## src/rtl/exp_adjust_pipe_pkg.sv

```systemverilog
// Shared constants and stage bundles for the exponent adjust pipeline.
package exp_adjust_pipe_pkg;

    localparam int BFP16_EXP_W = 8;
    localparam int BFP16_MAN_W = 7;
    localparam logic [BFP16_EXP_W-1:0] BFP16_EXP_ONES = '1;

    // Holds the widest legal exponent plus sign and carry headroom.
    localparam int RAW_W_MAX = 14;

    typedef struct packed {
        logic [RAW_W_MAX-1:0] raw;
        logic                 zero;
    } s1_t;

endpackage

```

## src/rtl/exp_adjust_pipe_if.sv

```systemverilog
// Operand/result handshake bundle for exp_adjust_pipe.
interface exp_adjust_pipe_if
    import exp_adjust_pipe_pkg::*;
#(
    parameter int SIZE_EXP  = BFP16_EXP_W,
    parameter int SIZE_LOPD = 8
);
    logic                 i_valid;
    logic                 o_ready;
    logic                 i_overflow;
    logic                 i_underflow;
    logic                 i_zero_flag;
    logic [SIZE_LOPD-1:0] i_lopd_value;
    logic [SIZE_EXP-1:0]  i_exp_value;
    logic                 o_valid;
    logic                 i_ready;
    logic [SIZE_EXP-1:0]  o_exp_result;
    logic                 o_ovf;
    logic                 o_unf;
    logic                 i_clr_sticky;
    logic                 o_sticky_ovf;
    logic                 o_sticky_unf;

    modport master (
        output i_valid, i_overflow, i_underflow, i_zero_flag,
        output i_lopd_value, i_exp_value, i_ready, i_clr_sticky,
        input  o_ready, o_valid, o_exp_result, o_ovf, o_unf,
        input  o_sticky_ovf, o_sticky_unf
    );

    modport slave (
        input  i_valid, i_overflow, i_underflow, i_zero_flag,
        input  i_lopd_value, i_exp_value, i_ready, i_clr_sticky,
        output o_ready, o_valid, o_exp_result, o_ovf, o_unf,
        output o_sticky_ovf, o_sticky_unf
    );

endinterface

```

## src/rtl/exp_adjust_pipe_cla_nbit.sv

```systemverilog
// N-bit carry-lookahead adder; every carry is formed directly from g/p.
module cla_nbit #(
    parameter int N = 10
) (
    input  logic [N-1:0] a_i,
    input  logic [N-1:0] b_i,
    input  logic         c_i,
    output logic [N-1:0] sum_o
);
    logic [N-1:0] g;
    logic [N-1:0] p;
    logic [N-1:0] c;

    assign g = a_i & b_i;
    assign p = a_i ^ b_i;

    always_comb begin : carry_la
        logic acc;
        c    = '0;
        c[0] = c_i;
        for (int i = 1; i < N; i++) begin
            acc = c_i;
            for (int j = 0; j < i; j++) begin
                acc = g[j] | (p[j] & acc);
            end
            c[i] = acc;
        end
    end

    assign sum_o = p ^ c;

endmodule

```

## src/rtl/exp_adjust_pipe.sv

```systemverilog
// Two-stage exponent adjust: S1 raw add/sub, S2 saturate and flag.
module exp_adjust_pipe
    import exp_adjust_pipe_pkg::*;
#(
    parameter int SIZE_EXP  = BFP16_EXP_W,
    parameter int SIZE_LOPD = 8
) (
    input logic              i_clk,
    input logic              i_rst_n,
    exp_adjust_pipe_if.slave bus
);
    localparam int RW = SIZE_EXP + 2;
    localparam logic signed [RAW_W_MAX-1:0] RAW_SAT =
        RAW_W_MAX'((2 ** SIZE_EXP) - 1);

    logic [RW-1:0] a_op;
    logic [RW-1:0] b_op;
    logic [RW-1:0] sum;
    logic          cin;

    logic                 s1_full_q, s1_full_d;
    logic                 s2_full_q, s2_full_d;
    s1_t                  s1_q, s1_d;
    logic [SIZE_EXP-1:0]  exp_q, exp_d;
    logic                 ovf_q, ovf_d;
    logic                 unf_q, unf_d;
    logic                 sticky_ovf_q, sticky_ovf_d;
    logic                 sticky_unf_q, sticky_unf_d;
    logic                 s2_move, s2_load, s1_move;
    logic                 ready, in_xfer;
    logic signed [RAW_W_MAX-1:0] raw_s;

    // Overflow wins over underflow; subtraction is a + ~b + 1.
    always_comb begin
        a_op = RW'(bus.i_exp_value);
        b_op = '0;
        cin  = 1'b0;
        if (bus.i_overflow) begin
            cin = 1'b1;
        end else if (!bus.i_underflow) begin
            b_op = ~RW'(bus.i_lopd_value);
            cin  = 1'b1;
        end
    end

    cla_nbit #(.N(RW)) u_cla (
        .a_i  (a_op),
        .b_i  (b_op),
        .c_i  (cin),
        .sum_o(sum)
    );

    assign s2_move = s2_full_q & bus.i_ready;
    assign s2_load = !s2_full_q | s2_move;
    assign s1_move = s1_full_q & s2_load;
    assign ready   = !s1_full_q | s2_load;
    assign in_xfer = bus.i_valid & ready;
    assign raw_s   = $signed(s1_q.raw);

    always_comb begin
        s1_full_d = s1_full_q;
        s1_d      = s1_q;
        if (in_xfer) begin
            s1_full_d = 1'b1;
            s1_d.raw  = RAW_W_MAX'($signed(sum));
            s1_d.zero = bus.i_zero_flag;
        end else if (s1_move) begin
            s1_full_d = 1'b0;
        end
    end

    always_comb begin
        s2_full_d = s2_full_q;
        exp_d     = exp_q;
        ovf_d     = ovf_q;
        unf_d     = unf_q;
        if (s1_move) begin
            s2_full_d = 1'b1;
            exp_d     = '0;
            ovf_d     = 1'b0;
            unf_d     = 1'b0;
            if (!s1_q.zero) begin
                if (raw_s >= RAW_SAT) begin
                    exp_d = '1;
                    ovf_d = 1'b1;
                end else if (raw_s <= 0) begin
                    unf_d = 1'b1;
                end else begin
                    exp_d = raw_s[SIZE_EXP-1:0];
                end
            end
        end else if (s2_move) begin
            s2_full_d = 1'b0;
        end
    end

    // A set on the transfer cycle wins over a simultaneous clear.
    assign sticky_ovf_d = (sticky_ovf_q & !bus.i_clr_sticky) | (s2_move & ovf_q);
    assign sticky_unf_d = (sticky_unf_q & !bus.i_clr_sticky) | (s2_move & unf_q);

    always_ff @(posedge i_clk or negedge i_rst_n) begin
        if (!i_rst_n) begin
            s1_full_q    <= 1'b0;
            s2_full_q    <= 1'b0;
            s1_q         <= '0;
            exp_q        <= '0;
            ovf_q        <= 1'b0;
            unf_q        <= 1'b0;
            sticky_ovf_q <= 1'b0;
            sticky_unf_q <= 1'b0;
        end else begin
            s1_full_q    <= s1_full_d;
            s2_full_q    <= s2_full_d;
            s1_q         <= s1_d;
            exp_q        <= exp_d;
            ovf_q        <= ovf_d;
            unf_q        <= unf_d;
            sticky_ovf_q <= sticky_ovf_d;
            sticky_unf_q <= sticky_unf_d;
        end
    end

    assign bus.o_ready      = ready;
    assign bus.o_valid      = s2_full_q;
    assign bus.o_exp_result = exp_q;
    assign bus.o_ovf        = ovf_q;
    assign bus.o_unf        = unf_q;
    assign bus.o_sticky_ovf = sticky_ovf_q;
    assign bus.o_sticky_unf = sticky_unf_q;

endmodule

```

## src/flat_wrapper.sv

```systemverilog
// flat-port wrapper written by rule: the top's interface ports become plain ports
module exp_adjust_pipe_flat import exp_adjust_pipe_pkg::*;
#(
    parameter int SIZE_EXP  = BFP16_EXP_W,
    parameter int SIZE_LOPD = 8
)
  (i_clk, i_rst_n, bus_i_valid, bus_i_overflow, bus_i_underflow, bus_i_zero_flag, bus_i_lopd_value, bus_i_exp_value, bus_i_ready, bus_i_clr_sticky, bus_o_ready, bus_o_valid, bus_o_exp_result, bus_o_ovf, bus_o_unf, bus_o_sticky_ovf, bus_o_sticky_unf);
  exp_adjust_pipe_if #(.SIZE_EXP(SIZE_EXP), .SIZE_LOPD(SIZE_LOPD)) bus_i ();
  input logic i_clk;
  input logic i_rst_n;
  input wire logic [$bits(bus_i.i_valid)-1:0] bus_i_valid;
  input wire logic [$bits(bus_i.i_overflow)-1:0] bus_i_overflow;
  input wire logic [$bits(bus_i.i_underflow)-1:0] bus_i_underflow;
  input wire logic [$bits(bus_i.i_zero_flag)-1:0] bus_i_zero_flag;
  input wire logic [$bits(bus_i.i_lopd_value)-1:0] bus_i_lopd_value;
  input wire logic [$bits(bus_i.i_exp_value)-1:0] bus_i_exp_value;
  input wire logic [$bits(bus_i.i_ready)-1:0] bus_i_ready;
  input wire logic [$bits(bus_i.i_clr_sticky)-1:0] bus_i_clr_sticky;
  output wire logic [$bits(bus_i.o_ready)-1:0] bus_o_ready;
  output wire logic [$bits(bus_i.o_valid)-1:0] bus_o_valid;
  output wire logic [$bits(bus_i.o_exp_result)-1:0] bus_o_exp_result;
  output wire logic [$bits(bus_i.o_ovf)-1:0] bus_o_ovf;
  output wire logic [$bits(bus_i.o_unf)-1:0] bus_o_unf;
  output wire logic [$bits(bus_i.o_sticky_ovf)-1:0] bus_o_sticky_ovf;
  output wire logic [$bits(bus_i.o_sticky_unf)-1:0] bus_o_sticky_unf;
  assign bus_i.i_valid = bus_i_valid;
  assign bus_i.i_overflow = bus_i_overflow;
  assign bus_i.i_underflow = bus_i_underflow;
  assign bus_i.i_zero_flag = bus_i_zero_flag;
  assign bus_i.i_lopd_value = bus_i_lopd_value;
  assign bus_i.i_exp_value = bus_i_exp_value;
  assign bus_i.i_ready = bus_i_ready;
  assign bus_i.i_clr_sticky = bus_i_clr_sticky;
  assign bus_o_ready = bus_i.o_ready;
  assign bus_o_valid = bus_i.o_valid;
  assign bus_o_exp_result = bus_i.o_exp_result;
  assign bus_o_ovf = bus_i.o_ovf;
  assign bus_o_unf = bus_i.o_unf;
  assign bus_o_sticky_ovf = bus_i.o_sticky_ovf;
  assign bus_o_sticky_unf = bus_i.o_sticky_unf;
  exp_adjust_pipe #(.SIZE_EXP(SIZE_EXP), .SIZE_LOPD(SIZE_LOPD)) u_core (.i_clk(i_clk), .i_rst_n(i_rst_n), .bus(bus_i));
endmodule
```

## config.mk

```make
export PLATFORM = asap7
export DESIGN_NAME = exp_adjust_pipe_flat
export DESIGN_NICKNAME = d
export VERILOG_FILES = /design/src/rtl/exp_adjust_pipe_pkg.sv /design/src/rtl/exp_adjust_pipe_if.sv /design/src/rtl/exp_adjust_pipe_cla_nbit.sv /design/src/rtl/exp_adjust_pipe.sv /design/src/flat_wrapper.sv
export SDC_FILE = /design/constraint.sdc
export NUM_CORES = 1
export LEC_CHECK = 0
export BUFFER_PORTS_ARGS = -buffer_cell BUFx2_ASAP7_75t_R
export CAP_MARGIN = 20
export CORE_ASPECT_RATIO = 0.8
export CORE_MARGIN = 1.2
export CORE_UTILIZATION = 49
export CORNER = TC
export DETAILED_ROUTE_END_ITERATION = 7
export PLACE_DENSITY = 0.87
export SYNTH_ARGS = -nofsm -noshare
export SYNTH_HDL_FRONTEND = slang
export SYNTH_SLANG_ARGS = --single-unit
```

## constraint.sdc

```tcl
# times in ps, capacitances in fF
create_clock -name i_clk -period 529 [get_ports i_clk]
set_input_delay 105.8 -clock i_clk [delete_from_list [all_inputs] [get_ports i_clk]]
set_output_delay 105.8 -clock i_clk [all_outputs]
set_load 2 [all_outputs]
```

==> reports/qor.txt, run 1 <==
worst-case vdd ir drop: 1.75 mV
synthesized flop and latch total: 25
NumNets Final: 232
Initial DRT Pass Iterations: 3
Clock Path Buffers: 2
vias per inst: 5.82
final hold violation count: 0
Hold Crit Depth: 1
Lkg Pwr: 0.0153 uW
slew margin rel.: 0.589
Area growth, synth to finish: 24.1%
# port buffers: 37
largest net degree at the start of global routing: 26
WHS: 54.3 ps
crit path max fanout: 9
fin crit period: 500 ps
Reg clk slew, reported paths: 43 ps
commonest non-fill, non-tap cell in the layout: BUFx2
vias post-DR: 1397
sequential share of the synthesized area: 0.463
Setup Skew: 5.14 ps
crit path DAT: 535 ps
n_diodes: 0
switching power: 54.6 uW
final instance area: 25.4 sq um
Routed WL per cell: 1.42 um
setup bufs post-CTS: 0
dominant synthesized flop cell: DFFASRHQNx1
DRC: 0
M3 WL: 147 um
WP depth: 19
cts repair resizes: 0
hold crit path type: flop to flop
WP buf/inv: 8
final worst-path cycle share: 0.944
Post-CTS Hold Fix Bufs: 0
Worst EP required: 565 ps
cts bufs inserted: 3
Clock Power Share: 0.165
layout cell share with drive strength beyond 1: 0.315
worst-case reg-to-reg path depth: 4
Placed Area: 25.1 sq um
H-tree levels: 1
Final Max Slew Viols: 0
commonest non-fill, non-tap cells in the layout: BUFx2, DFFASRHQNx1, TIEHIx1, INVx1
Flop pwr share: 0.487
Pwr Density: 5750 nW/um^2
Fin Setup TNS: 0 ps
Routed WL: 340 um
switching share of power: 0.374
slew at the pin closest to its max-slew limit: 132 ps
Internal: 91.5 uW
DP Wirelength: 291 um
Max Fclk: 2000 MHz
Iteration-0 DRC Markers: 7
first-pass GRT wire length: 593 um
DIE AREA: 78.8 sq um
core area: 38.8 sq um
Root Buffer: BUFx2
Sink Count: 25
fill count: 219
DR WL M4: 56 um
Die Ht: 8.18 um
GRT overflow: 0
Die Wd: 9.63 um
Setup-failing EPs final: 0
most frequent CP cell: FAx1
RSZ-0062 raised after global routing: no
outcome: finished clean
Yosys Warn Count: 1
Slowest-stage cell, CP: FAx1
CP cell instances: BUFx2 > OR2x2 > BUFx3 > NOR2x1 > FAx1 > INVx1 > FAx1 > INVx1 > FAx1 > INVx1 > FAx1 > INVx1 > FAx1 > INVx1 > FAx1 > BUFx3 > MAJx2 > OA211x2 > AO21x2
# IOs: 38
synthesized area: 20.5 sq um
WS Path Type: primary input to flop
Mean Syn Cell Area: 0.148 sq um
Power, Total: 146 uW
Async SR Flop Fraction: 1.00
CP peak stage delay: 33 ps
top cell family by delay on the critical path: adder cells
M2 wire length: 127 um
Worst setup SP type: primary input
Post-Syn Instances: 138
Placement Rows: 20
Routed Antenna Nets: 0
Unique masters post-synth: 27
Max Cap Viol: 0
Initial Utilization: 0.528
vias in the first global route: 1320
GRT Util Overall: 0.0575
CP endpoint kind: flop
Clk Latency, worst-skew pair: 50 ps
CTS tree: built
Logic pwr share: 0.347
routability congestion estimate: 0.516
## worst register-to-register path, stage by stage (launching register included)
cell and delay, ps:
DFFASRHQNx1 82, OR3x1 68, AND2x4 41, OA211x2 38, AO21x2 25
## cells by family (layout without fill, tap and decap cells)
group,after synthesis,after routing,synth area share
XOR/XNOR,2,2,0.0157
buffers and inverters,30,68,0.0804
other,1,25,0.00214
AO/OA/AOI/OAI,29,29,0.171
adder cells (fa/ha/maj),8,8,0.0762
AND/OR/NAND/NOR,43,43,0.192
flip-flops,25,25,0.463
## synth_stat cells, types with 2 or more instances
cell type	instances	area share
FAx1	7	0.070
OAI22x1	10	0.071
AND3x1	9	0.038
NOR2x1	11	0.047
AND2x2	7	0.030
INVx1	24	0.051
DFFASRHQNx1	25	0.46
XNOR2x2	2	0.016
NAND2x1	7	0.030
OAI21x1	3	0.017
OR3x1	3	0.013
OA21x2	3	0.015
AOI21x1	7	0.040
AO21x1	4	0.017
BUFx6f	2	0.014
BUFx2	3	0.011
## path summary, 6_finish.rpt
check | slack, ps | from | to
max | 29 | bus_i_overflow | u_core.raw_s[8]$_DFFE_PN0P_
min | 54 | u_core.bus.o_exp_result[2]$_DFFE_PN0P_ | u_core.bus.o_exp_result[2]$_DFFE_PN0P_
max reg2reg | 278 | u_core.s1_full_q$_DFFE_PN0P_ | u_core.raw_s[8]$_DFFE_PN0P_
min reg2reg | 54 | u_core.bus.o_exp_result[2]$_DFFE_PN0P_ | u_core.bus.o_exp_result[2]$_DFFE_PN0P_
max in group asynchronous | 439 | i_rst_n | u_core.raw_s[8]$_DFFE_PN0P_
min in group asynchronous | 63 | i_rst_n | u_core.bus.o_exp_result[0]$_DFFE_PN0P_
## layout make-up
type                    instances  area (sq um)  area share
flip-flops and latches         25          9.48       0.373
repair buffers                 40          2.96       0.116
clock inverters                 1        0.0875     0.00344
well taps                      40          1.17      0.0459
clock buffers                   3         0.219     0.00860
tie cells                      25          1.09      0.0430
inverters                      24          1.05      0.0413
multi-input cells              82          9.37       0.369
## flip-flops by register name, summed over array words and instances (netlist names)
| register | flops |
|---|---|
| u_core.bus.o_sticky_ovf | 1 |
| u_core.bus.o_unf | 1 |
| u_core.bus.o_valid | 1 |
| u_core.bus.o_sticky_unf | 1 |
| u_core.s1_q | 1 |
| u_core.bus.o_exp_result | 8 |
| u_core.bus.o_ovf | 1 |
| u_core.raw_s | 10 |
| u_core.s1_full_q | 1 |
## power by group through the flow
| stage | Combinational (uW) | Sequential (uW) | Clock [uW] |
|---|---|---|---|
| floorplan | 38.8 | 70.7 | 0 |
| global placement | 50.4 | 72.9 | 0 |
| detailed placement | 51.1 | 73.2 | 0 |
| CTS | 51.2 | 71.4 | 24.9 |
| global route | 54.0 | 72.4 | 26.3 |
| finish | 50.7 | 71.2 | 24.2 |
## layer usage
metal  vias to the layer above  share of wire  global-route usage
M7                           -              0                   0
M6                           0              0                   0
M5                           0          0.026              0.0199
M4                          10           0.16              0.0356
M3                          93           0.43               0.103
M2                         766           0.37               0.127
M1                         528              -                   -
## per-stage QoR
stage                     instances  setup WS, ps   util
after floorplan                 162         -16.2      -
after global placement          236         -15.6  0.648
after detailed placement        236         -27.7  0.648
after CTS                       240          28.8  0.656
after global routing            240          3.76  0.656
final                           240          29.4  0.656
(Power assumes the default switching activity.)
==> inputs of run 2 (changes only) <==
--- a/config.mk
+++ b/config.mk
@@ -5,14 +5,14 @@
 export SDC_FILE = /design/constraint.sdc
 export NUM_CORES = 1
 export LEC_CHECK = 0
-export BUFFER_PORTS_ARGS = -buffer_cell BUFx2_ASAP7_75t_R
 export CAP_MARGIN = 20
 export CORE_ASPECT_RATIO = 0.8
 export CORE_MARGIN = 1.2
-export CORE_UTILIZATION = 49
+export CORE_UTILIZATION = 55
 export CORNER = TC
 export DETAILED_ROUTE_END_ITERATION = 7
-export PLACE_DENSITY = 0.87
+export DONT_BUFFER_PORTS = 1
+export PLACE_DENSITY = 0.85
 export SYNTH_ARGS = -nofsm -noshare
 export SYNTH_HDL_FRONTEND = slang
 export SYNTH_SLANG_ARGS = --single-unit
==> reports/qor.txt, run 2 (synthesized netlist as in run 1, its figures left out) <==
Area growth, synth to finish: 10.8%
Die Ht: 7.86 um (-4.0%)
vias in the first global route: 1176 (-11%)
slew at the pin closest to its max-slew limit: 127 ps (-4.64 ps)
crit path DAT: 517 ps (-18 ps)
layout cell share with drive strength beyond 1: 0.154 (-0.161)
Worst setup SP type: primary input
routability congestion estimate: 0.541 (+4.7%)
top cell family by delay on the critical path: adder cells
Logic pwr share: 0.276 (-0.071)
DP Wirelength: 283 um (-2.6%)
slew margin rel.: 0.603 (+0.0145)
Initial Utilization: 0.592 (+0.0634)
Sink Count: 25 (unchanged)
Max Cap Viol: 0 (unchanged)
Setup Skew: 5.74 ps (+0.599 ps)
Reg clk slew, reported paths: 43 ps (about the same)
fin crit period: 481 ps (-18.1 ps)
WP buf/inv: 7 (-1)
Clock Power Share: 0.217 (+0.052)
final instance area: 22.7 sq um (-11%)
CP peak stage delay: 33 ps (about the same)
Worst EP required: 565 ps (about the same)
first-pass GRT wire length: 544 um (-8.3%)
DP Cell Count: 196 (-17%)
final hold violation count: 0 (unchanged)
Post-CTS Hold Fix Bufs: 0 (unchanged)
Routed WL: 322 um (-5.3%)
Fin Setup TNS: 0 ps (unchanged)
Routed WL per cell: 1.61 um (+14%)
Clock Path Buffers: 2 (unchanged)
worst-case vdd ir drop: 1.79 mV (+2.0%)
R2R setup slack: 270 ps (-9 ps)
hold crit path type: primary input to asynchronous set/reset pin
setup bufs post-CTS: 0 (unchanged)
switching power: 49.4 uW (-9.5%)
DRC: 0 (unchanged)
register with the most flip-flops: u_core.raw_s
Root Buffer: BUFx2
CP cell instances: OR2x2 > BUFx3 > NOR2x1 > FAx1 > INVx1 > FAx1 > INVx1 > FAx1 > INVx1 > FAx1 > INVx1 > FAx1 > INVx1 > FAx1 > BUFx3 > MAJx2 > OA211x2 > AO21x2
H-tree levels: 1 (unchanged)
Routed Antenna Nets: 0 (unchanged)
Placed Area: 22.3 sq um (-11%)
Slowest-stage cell, CP: FAx1
Iteration-0 DRC Markers: 45 (+38)
cts repair resizes: 0 (unchanged)
final worst-path cycle share: 0.910 (-0.0342)
WS Path Type: primary input to flop
Final Max Slew Viols: 0 (unchanged)
GRT Util Overall: 0.0583 (+0.000723)
fill count: 193 (-12%)
Setup-failing EPs final: 0 (unchanged)
GRT overflow: 0 (unchanged)
crit path max fanout: 9 (unchanged)
DIE AREA: 72.5 sq um (-8.0%)
Internal: 91.1 uW (-0.45%)
RSZ-0062 raised after global routing: no
Max Fclk: 2080 MHz (+3.8%)
max reg flops: 10 (unchanged)
# IOs: 38 (unchanged)
n_diodes: 0 (unchanged)
WHS: 23.1 ps (-31.2 ps)
vias per inst: 6.12 (+5.1%)
most frequent CP cell: FAx1
CTS tree: built
Pwr Density: 6190 nW/um^2 (+7.7%)
Placement Rows: 19 (-5.0%)
vias post-DR: 1224 (-12%)
# port buffers: 0 (-100%)
Flop pwr share: 0.508 (+0.021)
cts bufs inserted: 3 (unchanged)
commonest non-fill, non-tap cells in the layout: DFFASRHQNx1, TIEHIx1, INVx1, NOR2x1, OAI22x1
NumNets Final: 194 (-16%)
Initial DRT Pass Iterations: 2 (-1)
Layout Cells excl Fill: 200 (-17%)
largest net degree at the start of global routing: 26 (unchanged)
core area: 34.6 sq um (-11%)
Lkg Pwr: 0.0126 uW (-18%)
switching share of power: 0.352 (-0.0220)
outcome: finished clean
utilization after layout: 0.656 (about the same)
CP endpoint kind: flop
Die Wd: 9.22 um (-4.2%)
Clk Latency, worst-skew pair: 50 ps (about the same)
run 2: cell count changes in the layout (fill, tap and decap cells not counted), sizes merged:
| cell | delta |
|---|---|
| BUF | -37 |
| INV | -1 |
run 2: cell type report:
cell class	count	area, sq um	share of cell area
tap	38	1.11	0.0488
inverter	24	1.05	0.0462
sequential	25	9.48	0.417
timing repair buffer	2	0.175	0.00771
multi-input combinational	82	9.37	0.413
clock buffer	4	0.423	0.0186
tie	25	1.09	0.0482
run 2: metal layers:
| metal | wire [um] | GRT usage | share of wire | up-vias |
|---|---|---|---|---|
| M2 | 107 | 0.116 | 0.33 | 670 |
| M7 | 0 | 0 | 0 | - |
| M3 | 150 | 0.111 | 0.47 | 88 |
| M4 | 45 | 0.0354 | 0.14 | 15 |
| M5 | 17 | 0.0264 | 0.053 | 0 |
| M1 | - | - | - | 451 |
| M6 | 0 | 0 | 0 | 0 |
run 2: worst paths after layout:
path                                                          endpoint                               from  cells after the start
worst max-delay path                       u_core.raw_s[8]$_DFFE_PN0P_                     bus_i_overflow                     18
worst min-delay path                       u_core.raw_s[6]$_DFFE_PN0P_                            i_rst_n                      0
worst max register to register             u_core.raw_s[8]$_DFFE_PN0P_       u_core.s1_full_q$_DFFE_PN0P_                      4
worst min register to register       u_core.bus.o_sticky_ovf$_DFF_PN0_  u_core.bus.o_sticky_ovf$_DFF_PN0_                      1
max in group asynchronous       u_core.bus.o_exp_result[2]$_DFFE_PN0P_                            i_rst_n                      0
min in group i_clk                   u_core.bus.o_sticky_unf$_DFF_PN0_                   bus_i_clr_sticky                      1
run 2: power groups by stage:
stage	clock (uW)	sequential, uW	combinational, uW
after floorplan	0	70.7	38.8
after global placement	0	72.7	38.5
after detailed placement	0	73.2	39.2
after CTS	30.3	71.4	39.2
after global routing	32.1	72.2	41.3
final	30.4	71.4	38.8
run 2: stage by stage:
| step | worst slack (ps) | power, uW |
|---|---|---|
| 6_report | 47.5 | 141 |
| 5_1_grt | 29.3 | 146 |
| 4_1_cts | 44.2 | 141 |
| 3_5_place_dp | -10.2 | 112 |
| 3_3_place_gp | 4.59 | 111 |
| 2_1_floorplan | -16.2 | 110 |
==> inputs of run 3 (changes only) <==
==> constraint.sdc (replaced) <==
# times in ps, capacitances in fF
create_clock -name i_clk -period 529 [get_ports i_clk]
set_input_delay 26.45 -clock i_clk [delete_from_list [all_inputs] [get_ports i_clk]]
set_output_delay 26.45 -clock i_clk [all_outputs]
set_load 2 [all_outputs]
==> reports/qor.txt, run 3 (synthesized netlist as in run 1, its figures left out) <==
Setup-failing EPs final: 0 (unchanged)
cts repair resizes: 0 (unchanged)
RSZ-0062 raised after global routing: no
vias in the first global route: 1239 (+5.4%)
Reg clk slew, reported paths: 40 ps (-3 ps)
Worst EP required: 563 ps (about the same)
setup bufs post-CTS: 0 (unchanged)
Root Buffer: BUFx2
Setup Skew: 4.75 ps (-0.989 ps)
Placement Rows: 19 (unchanged)
outcome: finished clean
Fin Setup TNS: 0 ps (unchanged)
Clk Latency, worst-skew pair: 50 ps (about the same)
layout cell share with drive strength beyond 1: 0.225 (+0.0704)
Iteration-0 DRC Markers: 25 (-44%)
Sink Count: 25 (unchanged)
Pwr Density: 5830 nW/um^2 (-5.8%)
Max Cap Viol: 0 (unchanged)
WS Path Type: primary input to flop
GRT Util Overall: 0.0626 (+0.00431)
crit path DAT: 485 ps (-32 ps)
DP Wirelength: 274 um (-3.3%)
Initial DRT Pass Iterations: 3 (+1)
Worst setup SP type: primary input
Die Ht: 7.86 um (unchanged)
DRC: 0 (unchanged)
CP endpoint kind: flop
n_diodes: 0 (unchanged)
NumNets Final: 210 (+8.2%)
max reg flops: 10 (unchanged)
CTS tree: built
Max Fclk: 2220 MHz (+6.8%)
slew at the pin closest to its max-slew limit: 128 ps (+1.11 ps)
# IOs: 38 (unchanged)
fin crit period: 451 ps (-30.7 ps)
# port buffers: 0 (unchanged)
Area growth, synth to finish: 15.4%
Clock Path Buffers: 2 (unchanged)
PnR worst setup slack: 78.3 ps (+30.7 ps)
fill count: 182 (-5.7%)
commonest non-fill, non-tap cells in the layout: DFFASRHQNx1, TIEHIx1, INVx1, BUFx2, NOR2x1
routability congestion estimate: 0.543 (+0.39%)
vias per inst: 5.94 (-2.9%)
Routed WL per cell: 1.59 um (-1.4%)
final hold violation count: 0 (unchanged)
H-tree levels: 1 (unchanged)
cts bufs inserted: 3 (unchanged)
Lkg Pwr: 0.0134 uW (+6.4%)
crit path max fanout: 10 (+1)
first-pass GRT wire length: 580 um (+6.6%)
Final Max Slew Viols: 0 (unchanged)
DIE AREA: 72.5 sq um (unchanged)
core area: 34.6 sq um (unchanged)
worst slack, placed: 32.9 ps (+43.2 ps)
Initial Utilization: 0.592 (unchanged)
register with the most flip-flops: u_core.raw_s
vias post-DR: 1283 (+4.8%)
worst-case vdd ir drop: 1.71 mV (-4.4%)
hold crit path type: primary input to flop
final worst-path cycle share: 0.852 (-0.0581)
slew margin rel.: 0.600 (-0.00348)
largest net degree at the start of global routing: 26 (unchanged)
Routed WL: 343 um (+6.5%)
Die Wd: 9.22 um (unchanged)
GRT overflow: 0 (unchanged)
Routed Antenna Nets: 0 (unchanged)
run 3: cell count changes in the layout (fill, tap and decap cells not counted):
| cell | change |
|---|---|
| BUFx10 | -1 |
| NOR2x1 | +1 |
| BUFx3 | -2 |
| NOR2x2 | -1 |
| BUFx2 | +19 |
run 3: worst paths after layout:
path                                                        start                                endpoint  slack (ps)  cells past startpoint
min in group asynchronous                                 i_rst_n  u_core.bus.o_exp_result[5]$_DFFE_PN0P_          16                      3
max in group asynchronous                                 i_rst_n             u_core.raw_s[9]$_DFFE_PN0P_         485                      3
min reg2reg                u_core.bus.o_exp_result[5]$_DFFE_PN0P_  u_core.bus.o_exp_result[5]$_DFFE_PN0P_          54                      1
max reg2reg                          u_core.s1_full_q$_DFFE_PN0P_             u_core.raw_s[8]$_DFFE_PN0P_         268                      4
min                                            bus_i_exp_value[3]             u_core.raw_s[3]$_DFFE_PN0P_           1                      3
max                                               bus_i_underflow             u_core.raw_s[7]$_DFFE_PN0P_          78                     19
run 3: worst max-delay path: stages:
cell and delay [ps]:
BUFx2 13, OR2x2 37, NOR2x1 25, FAx1 27
INVx1 18, FAx1 23, INVx1 18, FAx1 23
INVx1 17, FAx1 22, INVx1 17, FAx1 23
INVx1 17, FAx1 22, INVx1 17, FAx1 42
XNOR2x2 46, XNOR2x2 29, OA21x2 20
run 3: area by class of cell:
| type | instances | area [sq um] | area share |
|---|---|---|---|
| clock buffer | 4 | 0.292 | 0.0123 |
| inverter | 24 | 1.05 | 0.0444 |
| multi-input combinational | 82 | 9.32 | 0.394 |
| sequential | 25 | 9.48 | 0.401 |
| tap | 38 | 1.11 | 0.0469 |
| tie | 25 | 1.09 | 0.0462 |
| timing repair buffer | 18 | 1.31 | 0.0555 |
run 3: per-layer routing:
metal	track usage	vias up	wire length, um
M3	0.117	102	161
M1	-	483	-
M5	0.0276	0	14
M4	0.0332	15	46
M6	0	0	0
M7	0	-	0
M2	0.132	683	121
run 3: where the power goes:
part           switching (uW)  internal [uW]  leakage (uW)  total [uW]
registers                11.3           60.0       0.00431        71.3
logic                    23.8           19.2       0.00879        42.9
clock network            16.0           7.75      0.000273        23.7
run 3: repair_timing:
item                                    CTS  global route
endpoints found under the setup margin    0             0
hold endpoints to repair                 39             6
hold buffers                             16             2
run 3: stage by stage:
step | total power (uW) | cell area, sq um | hold slack (ps) | utilization | std cells
2_1_floorplan | 109 | 21.5 | 5.29 | - | 162
3_3_place_gp | 111 | 22.0 | 5.74 | 0.637 | 194
3_5_place_dp | 112 | 22.0 | 5.70 | 0.637 | 194
4_1_cts | 138 | 23.5 | 0.659 | 0.679 | 214
5_1_grt | 144 | 23.6 | 0.343 | 0.683 | 216
6_report | 138 | 23.6 | 0.982 | 0.683 | 216
